--- config.mk ---
export PLATFORM = asap7
export DESIGN_NAME = gcd_arbiter
export DESIGN_NICKNAME = d
export VERILOG_FILES = /design/src/rtl/gcd_pkg.sv /design/src/rtl/gcd_rr_pick.sv /design/src/rtl/gcd_arbiter.sv
export SDC_FILE = /design/constraint.sdc
export NUM_CORES = 1
export LEC_CHECK = 0
export BUFFER_PORTS_ARGS = -buffer_cell BUFx4_ASAP7_75t_R
export CORE_MARGIN = 1
export CORE_UTILIZATION = 40
export CORNER = TC
export CTS_CLUSTER_SIZE = 28
export DETAILED_ROUTE_END_ITERATION = 6
export GPL_TIMING_DRIVEN = 0
export PLACE_DENSITY = 0.68
export RECOVER_POWER = 100
export SLEW_MARGIN = 0
export SYNTH_ARGS = -nofsm -noshare
export SYNTH_HDL_FRONTEND = slang
export SYNTH_SLANG_ARGS = --single-unit
--- constraint.sdc ---
# times in ps, capacitances in fF
create_clock -name clk -period 620 [get_ports clk]
set_clock_uncertainty 5 [all_clocks]
set_input_delay 93 -clock clk [delete_from_list [all_inputs] [get_ports clk]]
set_output_delay 93 -clock clk [all_outputs]
set_load 1 [all_outputs]
--- src/rtl/gcd_pkg.sv ---
// Shared definitions for the GCD arbiter and the GCD top: state encoding
// of the arbiter FSM and the default operand/result width.
package gcd_pkg;

  localparam int GCD_W = 8;

  typedef enum logic [2:0] {
    IDLE   = 3'd0,
    ISSUE  = 3'd1,
    WAIT   = 3'd2,
    BYPASS = 3'd3,
    RESP   = 3'd4
  } gcd_arb_state_e;

endpackage

--- src/rtl/gcd_rr_pick.sv ---
// Combinational round-robin picker: returns the first set request bit found
// when searching upward from ptr with wrap-around.
module gcd_rr_pick #(
  parameter int NREQ = 4,
  parameter int IDW  = $clog2(NREQ)
) (
  input  logic [NREQ-1:0] req,
  input  logic [IDW-1:0]  ptr,
  output logic            valid,
  output logic [IDW-1:0]  id
);

  localparam logic [IDW:0] NREQ_W = (IDW + 1)'(NREQ);

  function automatic logic [IDW-1:0] rot_idx(input logic [IDW-1:0] base, input int off);
    logic [IDW:0] sum;
    sum = {1'b0, base} + (IDW + 1)'(off);
    if (sum >= NREQ_W) sum = sum - NREQ_W;
    return sum[IDW-1:0];
  endfunction

  // Scan offsets from farthest to nearest so the closest set bit to ptr wins
  always_comb begin
    valid = 1'b0;
    id    = '0;
    for (int i = NREQ - 1; i >= 0; i--) begin
      if (req[rot_idx(ptr, i)]) begin
        valid = 1'b1;
        id    = rot_idx(ptr, i);
      end
    end
  end

endmodule

--- src/rtl/gcd_arbiter.sv ---
// Round-robin arbiter sharing one GCD unit between NREQ requesters.
// Captures the winner's operands, starts the GCD, waits for its valid and
// returns the tagged result. Zero operands bypass the GCD unit entirely.
// Optional watchdog on the WAIT state enabled by GCD_ARB_TIMEOUT_EN.
module gcd_arbiter
  import gcd_pkg::*;
#(
  parameter int NREQ = 4,
  parameter int W    = GCD_W,
  parameter int TMO  = 255
) (
  input  logic                     clk,
  input  logic                     rst,
  input  logic [NREQ-1:0]          req,
  input  logic [NREQ*W-1:0]        req_a,
  input  logic [NREQ*W-1:0]        req_b,
  output logic [NREQ-1:0]          grant,
  output logic                     done,
  output logic [$clog2(NREQ)-1:0]  done_id,
  output logic [W-1:0]             result,
  output logic                     err,
  output logic                     busy,
  output logic                     gcd_start,
  output logic [W-1:0]             gcd_a,
  output logic [W-1:0]             gcd_b,
  input  logic                     gcd_valid,
  input  logic [W-1:0]             gcd_result
);

  localparam int IDW = $clog2(NREQ);
  localparam logic [IDW-1:0] LAST_ID = IDW'(NREQ - 1);

  gcd_arb_state_e state_q, state_d;
  logic [IDW-1:0]  ptr_q, ptr_d;
  logic [IDW-1:0]  id_q, id_d;
  logic [W-1:0]    byp_q, byp_d;
  logic [NREQ-1:0] grant_q, grant_d;
  logic            done_q, done_d;
  logic [IDW-1:0]  done_id_q, done_id_d;
  logic [W-1:0]    result_q, result_d;
  logic            err_q, err_d;
  logic            busy_q, busy_d;
  logic            start_q, start_d;
  logic [W-1:0]    gcd_a_q, gcd_a_d;
  logic [W-1:0]    gcd_b_q, gcd_b_d;
`ifdef GCD_ARB_TIMEOUT_EN
  localparam logic [15:0] TMO_W = 16'(TMO);
  logic [15:0]     cnt_q, cnt_d;
`endif

  logic            pick_valid;
  logic [IDW-1:0]  pick_id;
  logic [W-1:0]    a_arr [NREQ];
  logic [W-1:0]    b_arr [NREQ];
  logic [W-1:0]    sel_a;
  logic [W-1:0]    sel_b;

  for (genvar g = 0; g < NREQ; g++) begin : g_unpack
    assign a_arr[g] = req_a[g*W +: W];
    assign b_arr[g] = req_b[g*W +: W];
  end

  assign sel_a = a_arr[pick_id];
  assign sel_b = b_arr[pick_id];

  gcd_rr_pick #(
    .NREQ (NREQ),
    .IDW  (IDW)
  ) u_pick (
    .req   (req),
    .ptr   (ptr_q),
    .valid (pick_valid),
    .id    (pick_id)
  );

  // Next-state and registered-output logic; pulses default low, data holds
  always_comb begin
    state_d   = state_q;
    ptr_d     = ptr_q;
    id_d      = id_q;
    byp_d     = byp_q;
    grant_d   = '0;
    done_d    = 1'b0;
    done_id_d = done_id_q;
    result_d  = result_q;
    err_d     = err_q;
    start_d   = 1'b0;
    gcd_a_d   = gcd_a_q;
    gcd_b_d   = gcd_b_q;
`ifdef GCD_ARB_TIMEOUT_EN
    cnt_d     = cnt_q;
`endif

    case (state_q)
      IDLE: begin
        if (pick_valid) begin
          id_d             = pick_id;
          grant_d[pick_id] = 1'b1;
          if (sel_a == '0 || sel_b == '0) begin
            byp_d   = sel_a | sel_b;
            state_d = BYPASS;
          end else begin
            gcd_a_d = sel_a;
            gcd_b_d = sel_b;
            start_d = 1'b1;
            state_d = ISSUE;
          end
        end
      end
      ISSUE: begin
        state_d = WAIT;
`ifdef GCD_ARB_TIMEOUT_EN
        cnt_d   = '0;
`endif
      end
      WAIT: begin
        if (gcd_valid) begin
          result_d  = gcd_result;
          err_d     = 1'b0;
          done_d    = 1'b1;
          done_id_d = id_q;
          state_d   = RESP;
        end
`ifdef GCD_ARB_TIMEOUT_EN
        else if (cnt_q + 16'd1 == TMO_W) begin
          result_d  = '0;
          err_d     = 1'b1;
          done_d    = 1'b1;
          done_id_d = id_q;
          state_d   = RESP;
        end else begin
          cnt_d = cnt_q + 16'd1;
        end
`endif
      end
      BYPASS: begin
        result_d  = byp_q;
        err_d     = 1'b0;
        done_d    = 1'b1;
        done_id_d = id_q;
        state_d   = RESP;
      end
      RESP: begin
        ptr_d   = (id_q == LAST_ID) ? '0 : id_q + 1'b1;
        state_d = IDLE;
      end
      default: begin
        state_d = IDLE;
      end
    endcase

    busy_d = (state_d != IDLE);
  end

  // State and output registers with asynchronous active-low reset
  always_ff @(posedge clk or negedge rst) begin
    if (!rst) begin
      state_q   <= IDLE;
      ptr_q     <= '0;
      id_q      <= '0;
      byp_q     <= '0;
      grant_q   <= '0;
      done_q    <= 1'b0;
      done_id_q <= '0;
      result_q  <= '0;
      err_q     <= 1'b0;
      busy_q    <= 1'b0;
      start_q   <= 1'b0;
      gcd_a_q   <= '0;
      gcd_b_q   <= '0;
`ifdef GCD_ARB_TIMEOUT_EN
      cnt_q     <= '0;
`endif
    end else begin
      state_q   <= state_d;
      ptr_q     <= ptr_d;
      id_q      <= id_d;
      byp_q     <= byp_d;
      grant_q   <= grant_d;
      done_q    <= done_d;
      done_id_q <= done_id_d;
      result_q  <= result_d;
      err_q     <= err_d;
      busy_q    <= busy_d;
      start_q   <= start_d;
      gcd_a_q   <= gcd_a_d;
      gcd_b_q   <= gcd_b_d;
`ifdef GCD_ARB_TIMEOUT_EN
      cnt_q     <= cnt_d;
`endif
    end
  end

  assign grant     = grant_q;
  assign done      = done_q;
  assign done_id   = done_id_q;
  assign result    = result_q;
  assign err       = err_q;
  assign busy      = busy_q;
  assign gcd_start = start_q;
  assign gcd_a     = gcd_a_q;
  assign gcd_b     = gcd_b_q;

endmodule

==> metrics.md, run 1 <==
| Metric | Value |
|---|---|
| Outcome | `complete, no violations` |
| Synth area leader | `DFFASRHQNx1` |
| Period minus WS final | `515 ps` |
| Flop2flop setup slack | `around 110 ps` |
| H-tree levels | `2` |
| Post-layout nets | `about 620` |
| R2r startpoint | `ptr_q[1]` |
| Final setup fails | `0` |
| # resized after CTS | `0` |
| CTS root buffer | `BUFx2` |
| CTS max path bufs | `2` |
| First-pass GRT wire length | `1620 um` |
| End of the worst register-to-register path | `gcd_b[6]` |
| DP HPWL | `around 860 um` |
| Clock latency on the worst-skew pair | `between 50 and 60 ps` |
| Drt wl/cell | `1.66 um` |
| Initial Util | `0.410` |
| Synth Area per Inst | `between 0.1 and 0.15 um^2` |
| Final Slew Violations | `0` |
| WP data arrival | `554 ps` |
| CTS clk-pin slew, worst paths | `approximately 47 ps` |
| Iter 0 DRT Violations | `53` |
| Critical Path Source | `ptr_q[1]` |
| Crit share post-route | `0.831` |
| HP Class | `flip-flop to flip-flop` |
| Routed WL | `~1000 um` |
| GPL Wtd Cong | `~0.55` |
| Peak supply drop | `about 3700 uV` |
| RSZ-0062 raised after global routing | `false` |
| Worst-path maximum fanout | `10` |
| Hold Crit Depth | `1` |
| Hold_buf cts | `0` |
| Area contributors post-synth | `DFFASRHQNx1 (41%), OR3x1 (13%), INVx1 (11%)` |
| Post-CTS Setup Bufs | `0` |
| Die area | `roughly 160 um^2` |
| Register bit total from synthesis | `47` |
| CP Capture Type | `flip-flop` |
| Layout area overhead | `36.8%` |
| Hold Fails Final Rpt | `0` |
| Yosys top cell area share | `0.407` |
| Largest net degree at the start of global routing | `between 40 and 50` |
| Fillers | `approximately 620` |
| Slew headroom | `0.371` |
| Hold Slack | `48.4 ps` |
| Seq/Total Area, Yosys | `0.407` |
| Ports | `between 100 and 150` |
| Leak Pwr | `about 43 nW` |
| DRC | `0` |
| Max-Cap Viols | `0` |
| Post-Synthesis Cells | `~380` |
| Reg2Reg Depth | `11` |
| Worst slew pin tran | `201 ps` |
| Yosys Warn Count | `1` |
| Routed vias/inst | `5.84` |
| Layout Cells excl Fill | `roughly 620` |
| Achievable clock frequency | `1940 MHz` |
| Vias in the first global route | `roughly 3,500` |
| Power per Cell Area | `approximately 9600 mW/mm^2` |
| Cell area after synthesis | `between 40 and 50 um^2` |
| N_diodes | `0` |
| Antenna Nets Post-Route | `0` |
| Synth Flop Type | `DFFASRHQNx1` |
| Total grt overflow | `0` |
| Clock sink count | `47` |
| CTS tree | `done` |
| Commonest cells post-synth | `INVx1 (113), OR3x1 (65), DFFASRHQNx1 (47), AND4x1 (29), NAND2x1 (22)` |
| Setup TNS | `0 ps` |
| Count leader, synth | `INVx1` |
| Die Wd | `approximately 12 um` |
| # placed instances | `roughly 610` |
| Critical path type | `flip-flop to flip-flop` |
| PortBufs | `between 100 and 150` |
| Critical path required time | `roughly 660 ps` |
| CTS Buf Count | `5` |
| Chip height | `12.5 um` |
| Fraction of layout cells with a size suffix above 1 | `0.309` |
| CP Capture Point | `gcd_b[6]` |
| Tot GR Track Use | `0.0820` |
| Distinct cells, synth | `26` |
| CP Launch Type | `flip-flop` |
| # rows | `38` |
| Pre-antenna DRT Iters | `3` |
| Core Region | `about 110 um^2` |
| Async S/R FF share, synth | `1.00` |
| Via count | `~3,600` |
## flip-flops by register name, indices dropped and copies added (netlist names)
name	flops
byp_q	8
gcd_a	8
gcd_b	8
result	8
grant	4
done_id	2
id_q	2
ptr_q	2
state_q	2
busy	1
done	1
gcd_start	1
## critical path, stage by stage (launching register included)
cell	delay (ps)
DFFASRHQNx1	85
INVx1	29
AO21x1	32
AOI221x1	42
BUFx2	47
OR3x1	22
AND4x1	44
AND4x1	39
AOI221x1	47
BUFx2	56
NAND2x1	21
OA21x2	24
## layout by cell type (no fill, tap or decap)
cell type	instances
INVx1	113
BUFx4	110
OR3x1	65
DFFASRHQNx1	47
TIEHIx1	47
AND4x1	29
BUFx2	28
NAND2x1	22
OA21x2	21
AOI21x1	10
AO221x1	9
OAI21x1	8
AND3x1	7
AO21x1	6
NOR2x1	4
AND2x2	2
AOI221x1	2
INVx5	2
OR4x1	1
AO211x2	1
AOI22x1	1
AO22x2	1
AO22x1	1
NAND3x1	1
XOR2x2	1
TIELOx1	1
INVx4	1
## layout make-up
cell class	count	area (um^2)	share of cell area
tap	76	2.22	0.0370
clock inverter	3	0.292	0.00487
timing repair buffer	111	11.3	0.189
sequential	47	17.8	0.297
tie	48	2.10	0.0350
multi-input combinational	192	19.3	0.322
clock buffer	5	0.365	0.00608
buffer	22	1.60	0.0268
inverter	113	4.94	0.0825
## worst min path at each step
stage / start / end
after floorplan: result[0] / result[0]
after CTS: rst / gcd_start
after global routing: result[0] / result[0]
after detailed placement: result[0] / result[0]
after global placement: result[1] / result[1]
final: result[1] / result[1]
## per-layer routing
metal  track usage  vias to the layer above  part of all wire  wire (um)
M1               -                     1489                 -          -
M2           0.173                     1830              0.36        373
M3           0.153                      241              0.44        453
M4          0.0576                       41              0.15        158
M5          0.0225                        0             0.036         37
M6               0                        0                 0          0
M7               0                        -                 0          0
## report_power, final
group          internal (mW)  leakage (nW)  total (mW)  switching [mW]
Combinational          0.178          33.7       0.354           0.176
Clock                 0.0113         0.699      0.0431          0.0319
Sequential             0.151          8.51       0.176          0.0248
Total                  0.341          42.9       0.573           0.233
## kinds of logic (layout without fill, tap and decap cells)
family	after synthesis	count (layout)	share of synthesized area
DFF	47	47	0.407
other	2	48	0.00200
and+or+nand+nor	131	131	0.273
xor gates and xnor gates	1	1	0.00366
AOI/OAI and AO/OA	60	60	0.163
buffers and inverters	135	254	0.151
## per-stage QoR
step                      total power, mW   util  setup WS, ps  cell area [um^2]
after floorplan                     0.434      -           166              45.8
after global placement              0.533  0.555           101              59.4
after detailed placement            0.537  0.555          98.6              59.4
after CTS                           0.578  0.561           121              60.0
after global routing                0.596  0.560          89.2              59.9
final                               0.573  0.560           105              59.9
(Power assumes the default switching activity.)
==> inputs of run 2 (changes only) <==
clock period = 520 ps   (was 620 ps; I/O delays follow)
==> run 2 against run 1 <==
Non-clock buffer count unchanged; via count increased by 0.17%; power increased by 19%; clock-buffer cell count did not move; register-to-register slack worse by 88 ps; combinational power increased by 20%; final cell count unchanged; setup slack worse by 88 ps; fmax grew 2.4%; wire length shrank 0.68%; critical path type unchanged.
==> metrics.md, run 2 (same netlist as run 1, synthesis figures left out) <==
| Metric | Value |
|---|---|
| Worst slew pin tran | `~200 ps` |
| CP Capture Type | `flip-flop` |
| CP Depth | `11` |
| CTS tree | `done` |
| P_int | `408 uW` |
| Slew headroom | `0.369` |
| Power per Cell Area | `11,400 mW/mm^2` |
| Sequential Area | `roughly 18 um^2` |
| Post-CTS Setup Bufs | `0` |
| Achievable clock frequency | `1990 MHz` |
| Vias in the first global route | `~3,500` |
| Drt wl/cell | `approximately 1.6 um` |
| Logic pwr share | `0.619` |
| Crit share post-route | `0.967` |
| Setup TNS | `0 ps` |
| Switching share of power | `0.404` |
| Top cell family by delay on the critical path | `compound AO/OA/AOI/OAI gates` |
| Critical path required time | `559 ps` |
| First-pass GRT wire length | `between 1500 and 2000 um` |
| Final setup fails | `0` |
| Fillers | `between 600 and 700` |
| Layout Cells excl Fill | `617` |
| Largest net degree at the start of global routing | `48` |
| Routed vias/inst | `5.85` |
| PortBufs | `around 110` |
| Routed WL | `between 1000 and 1500 um` |
| Sequential Power Share | `0.306` |
| CTS clk-pin slew, worst paths | `around 47 ps` |
| Core Region | `approximately 110 um^2` |
| GPL Wtd Cong | `roughly 0.55` |
| WP data arrival | `approximately 540 ps` |
| CTS root buffer | `BUFx2` |
| Worst-path cell chain | `INVx1, AO21x1, AOI221x1, BUFx2, OR3x1, AND4x1, AND4x1, AOI221x1, BUFx4f, NAND2x1, OA21x2` |
| Commonest non-fill, non-tap cell in the layout | `INVx1` |
| HP Class | `primary input to asynchronous set/reset pin` |
| Fraction of layout cells with a size suffix above 1 | `0.309` |
| Leak Pwr | `roughly 43 nW` |
| DRC | `0` |
| Max incr delay on CP | `about 85 ps` |
| Via count | `roughly 3,600` |
| Crit-path slowest cell | `DFFASRHQNx1` |
| DP HPWL | `~860 um` |
| Post-place setup slack | `~14 ps` |
| CP Launch Type | `flip-flop` |
| Clock latency on the worst-skew pair | `between 50 and 60 ps` |
| N_diodes | `0` |
| CTS max path bufs | `2` |
| Buffers & Inverters on Critical Path | `3` |
| RSZ-0062 raised after global routing | `false` |
| Clock sink count | `47` |
| Post-layout nets | `619` |
| Final setup margin | `between 15 and 20 ps` |
| Total grt overflow | `0` |
| Die Wd | `about 12 um` |
| Max-Cap Viols | `0` |
| Chip height | `12.5 um` |
| Hold Slack | `around 47 ps` |
| Ports | `~110` |
| Reg2Reg Depth | `11` |
| # resized after CTS | `0` |
| Layout area overhead | `36.9%` |
| Clk pwr share | `0.075` |
| Initial Util | `0.410` |
| Antenna Nets Post-Route | `0` |
| Most frequent cells in the layout | `INVx1 (113), BUFx4 (110), OR3x1 (65), DFFASRHQNx1 (47), TIEHIx1 (47)` |
| Worst-path maximum fanout | `10` |
| Tot GR Track Use | `0.0820` |
| Iter 0 DRT Violations | `61` |
| Pre-antenna DRT Iters | `3` |
| Final Slew Violations | `0` |
| Critical path type | `flip-flop to flip-flop` |
| Hold_buf cts | `0` |
| Hold Fails Final Rpt | `0` |
| Period minus WS final | `between 500 and 600 ps` |
| H-tree levels | `2` |
| Die area | `155 um^2` |
| Outcome | `complete, no violations` |
| NetSw | `around 280 uW` |
| Peak supply drop | `between 4000 and 5000 uV` |
| Multi-input gate area | `between 15 and 20 um^2` |
| CTS Buf Count | `5` |
| # rows | `38` |
| # placed instances | `between 600 and 700` |
| PnR Total Power | `just under 700 uW` |
-- run 2: changes by cell type in the layout (fill, tap and decap cells not counted) --
cell	delta
BUFx4f	+1
BUFx3	+1
BUFx2	-2
-- run 2: area by class of cell --
type                    count  share of cell area
plain buffers              22              0.0277
clock buffers               5             0.00608
clock inverters             3             0.00486
inverters                 113              0.0824
multi-input cells         192               0.321
flip-flops and latches     47               0.297
well taps                  76              0.0370
tie cells                  48              0.0350
repair buffers            111               0.188
-- run 2: metal layers --
metal	vias up	GRT usage	wire length [um]
M1	1489	-	-
M2	1842	0.173	370
M3	235	0.153	451
M4	41	0.0576	156
M5	0	0.0225	36
M6	0	0	0
M7	-	0	0
-- run 2: final timing paths --
path	endpoint	from	slack (ps)
worst max-delay path	gcd_b[6]	ptr_q[1]	17
worst min-delay path	gcd_start	rst	47
worst max register to register	gcd_b[6]	ptr_q[1]	17
worst min register to register	result[1]	result[1]	48
max in group asynchronous	busy	rst	420
min in group clk	result[1]	result[1]	48
-- run 2: power groups by stage --
stage,sequential [mW],clock (mW),combinational (mW)
6_report,0.210,0.0514,0.424
5_1_grt,0.213,0.0549,0.445
4_1_cts,0.210,0.0522,0.427
3_5_place_dp,0.215,0,0.426
3_3_place_gp,0.213,0,0.423
2_1_floorplan,0.210,0,0.308
-- run 2: worst register-to-register path: stages, from the launching register on --
cell and delay (ps):
DFFASRHQNx1 85, INVx1 30, AO21x1 32, AOI221x1 43, BUFx2 48, OR3x1 23
AND4x1 44, AND4x1 40, AOI221x1 50, BUFx4f 47, NAND2x1 17, OA21x2 23
-- run 2: metrics by stage --
step | instance area, um^2 | utilization
final | 60.0 | 0.561
after global routing | 60.0 | 0.561
after CTS | 60.0 | 0.561
after detailed placement | 59.4 | 0.555
after global placement | 59.4 | 0.555
after floorplan | 45.8 | -
==> inputs of run 3 (changes only) <==
CORE_UTILIZATION = 52   (was 40)
PLACE_DENSITY = 0.84   (was 0.68)
clock period = 475 ps   (was 520 ps; I/O delays follow)
==> run 3 against run 2 <==
Clock power is 1% higher; first-iteration DRC count up 48%; power up 11%; sequential power is 9% higher; non-clock buffer count up 5; register-to-register slack lost 4 ps; clock-buffer cell count up 1; largest cell class unchanged; largest power group unchanged; highest routed layer unchanged.
==> metrics.md, run 3 (same netlist as run 1, synthesis figures left out) <==
| Metric | Value |
|---|---|
| CTS tree | `done` |
| Routed WL | `between 900 and 1000 um` |
| DP HPWL | `between 800 and 900 um` |
| Max-Cap Viols | `0` |
| GPL Wtd Cong | `0.532` |
| Ports | `around 110` |
| Chip height | `between 10 and 15 um` |
| R2r startpoint | `ptr_q[1]` |
| Achievable clock frequency | `around 2200 MHz` |
| Die Wd | `roughly 11 um` |
| Final Core Density | `0.740` |
| PortBufs | `between 100 and 150` |
| CP Launch Type | `flip-flop` |
| N_diodes | `0` |
| Pre-antenna DRT Iters | `3` |
| Slew headroom | `0.371` |
| # placed instances | `between 500 and 600` |
| Peak supply drop | `3250 uV` |
| CTS Buf Count | `5` |
| CTS root buffer | `BUFx2` |
| Clock sink count | `between 40 and 50` |
| Vias in the first global route | `approximately 3,500` |
| DRC | `0` |
| End of the worst register-to-register path | `gcd_b[6]` |
| Initial Util | `0.539` |
| Iter 0 DRT Violations | `90` |
| Most frequent cells in the layout | `INVx1 (113), BUFx4 (110), OR3x1 (65), DFFASRHQNx1 (47), TIEHIx1 (47)` |
| Critical path type | `flip-flop to flip-flop` |
| Largest net degree at the start of global routing | `48` |
| Fraction of layout cells with a size suffix above 1 | `0.317` |
| Routed vias/inst | `approximately 6.0` |
| M3 WL post-DR | `roughly 470 um` |
| Outcome | `complete, no violations` |
| Commonest non-fill, non-tap cell in the layout | `INVx1` |
| Leak Pwr | `approximately 44 nW` |
| Drt wl/cell | `1.63 um` |
| Final setup fails | `0` |
| CTS max path bufs | `2` |
| WP data arrival | `498 ps` |
| Critical path required time | `approximately 510 ps` |
| CTS clk-pin slew, worst paths | `roughly 43 ps` |
| Post-layout nets | `around 620` |
| Final Slew Violations | `0` |
| Tot GR Track Use | `0.0987` |
| First-pass GRT wire length | `between 1500 and 2000 um` |
| Period minus WS final | `roughly 460 ps` |
| Flop2flop setup slack | `14 ps` |
| Hold_buf cts | `0` |
| M2 wire length | `roughly 330 um` |
| WL M4 | `between 150 and 200 um` |
| Crit share post-route | `0.971` |
| Layout area overhead | `37.3%` |
| H-tree levels | `2` |
| Layout Cells excl Fill | `roughly 600` |
| Reg2Reg Depth | `11` |
| Worst-path maximum fanout | `10` |
| Worst slew pin tran | `~200 ps` |
| Core Region | `a little over 80 um^2` |
| # rows | `33` |
| Clock latency on the worst-skew pair | `~55 ps` |
| Power per Cell Area | `12,600 mW/mm^2` |
| CP Capture Type | `flip-flop` |
| Antenna Nets Post-Route | `0` |
| Hold Fails Final Rpt | `0` |
| RSZ-0062 raised after global routing | `false` |
| Total grt overflow | `0` |
| HP Class | `primary input to asynchronous set/reset pin` |
| Via count | `between 3,000 and 4,000` |
| Die area | `approximately 120 um^2` |
## run 3: repair_timing
item                                    in CTS  in global routing
resized for setup                            0                  1
endpoints found under the setup margin      21                 21
setup buffers                                3                  2
## run 3: area by class of cell
cell class	count	area (um^2)
tap	66	1.92
fill	469	21.2
clock buffer	6	0.437
inverter	113	4.94
clock inverter	2	0.146
multi-input combinational	192	19.3
sequential	47	17.8
timing repair buffer	116	11.8
tie	48	2.10
buffer	22	1.66
## run 3: worst max-delay path: stages (launching register included)
cell	delay [ps]
DFFASRHQNx1	79
INVx1	29
AO21x1	26
AO221x1	46
BUFx2	41
OR3x1	22
AND4x1	43
AND4x1	39
AOI221x1	34
BUFx4f	39
NAND2x1	17
OA21x2	23
## run 3: worst max path at each step
stage                         from        to  slack, ps  cells past startpoint
after global placement      req[0]  gcd_a[3]        -21                     12
after CTS                 ptr_q[1]  byp_q[4]          4                     11
after floorplan           ptr_q[1]  gcd_b[1]         29                     11
after global routing      ptr_q[1]  gcd_b[6]          3                     11
final                     ptr_q[1]  gcd_b[6]         14                     11
after detailed placement    req[0]  gcd_b[5]        -25                     12
## run 3: stage by stage
step / worst slack, ps / area [um^2] / total power, mW / hold slack, ps / setup TNS [ps]
after floorplan: 29.2 / 45.8 / 0.566 / 45.1 / 0
after global placement: -20.7 / 59.1 / 0.693 / 51.4 / -316
after detailed placement: -24.6 / 59.1 / 0.699 / 51.9 / -422
after CTS: 3.51 / 59.9 / 0.754 / 23.4 / 0
after global routing: 3.08 / 60.1 / 0.787 / 47.2 / 0
final: 13.7 / 60.1 / 0.758 / 43.4 / 0
## run 3: power by group
part	switching [mW]	internal, mW	total, mW
combinational	0.234	0.243	0.477
clock	0.0373	0.0146	0.0520
sequential	0.0319	0.197	0.229
total	0.303	0.455	0.758
## run 3: per-layer routing
metal	vias to the layer above	part of all wire	track usage
M2	1868	0.33	0.207
M4	41	0.17	0.0636
M1	1499	-	-
M5	0	0.033	0.0226
M3	275	0.47	0.192
M7	-	0	0
M6	0	0	0
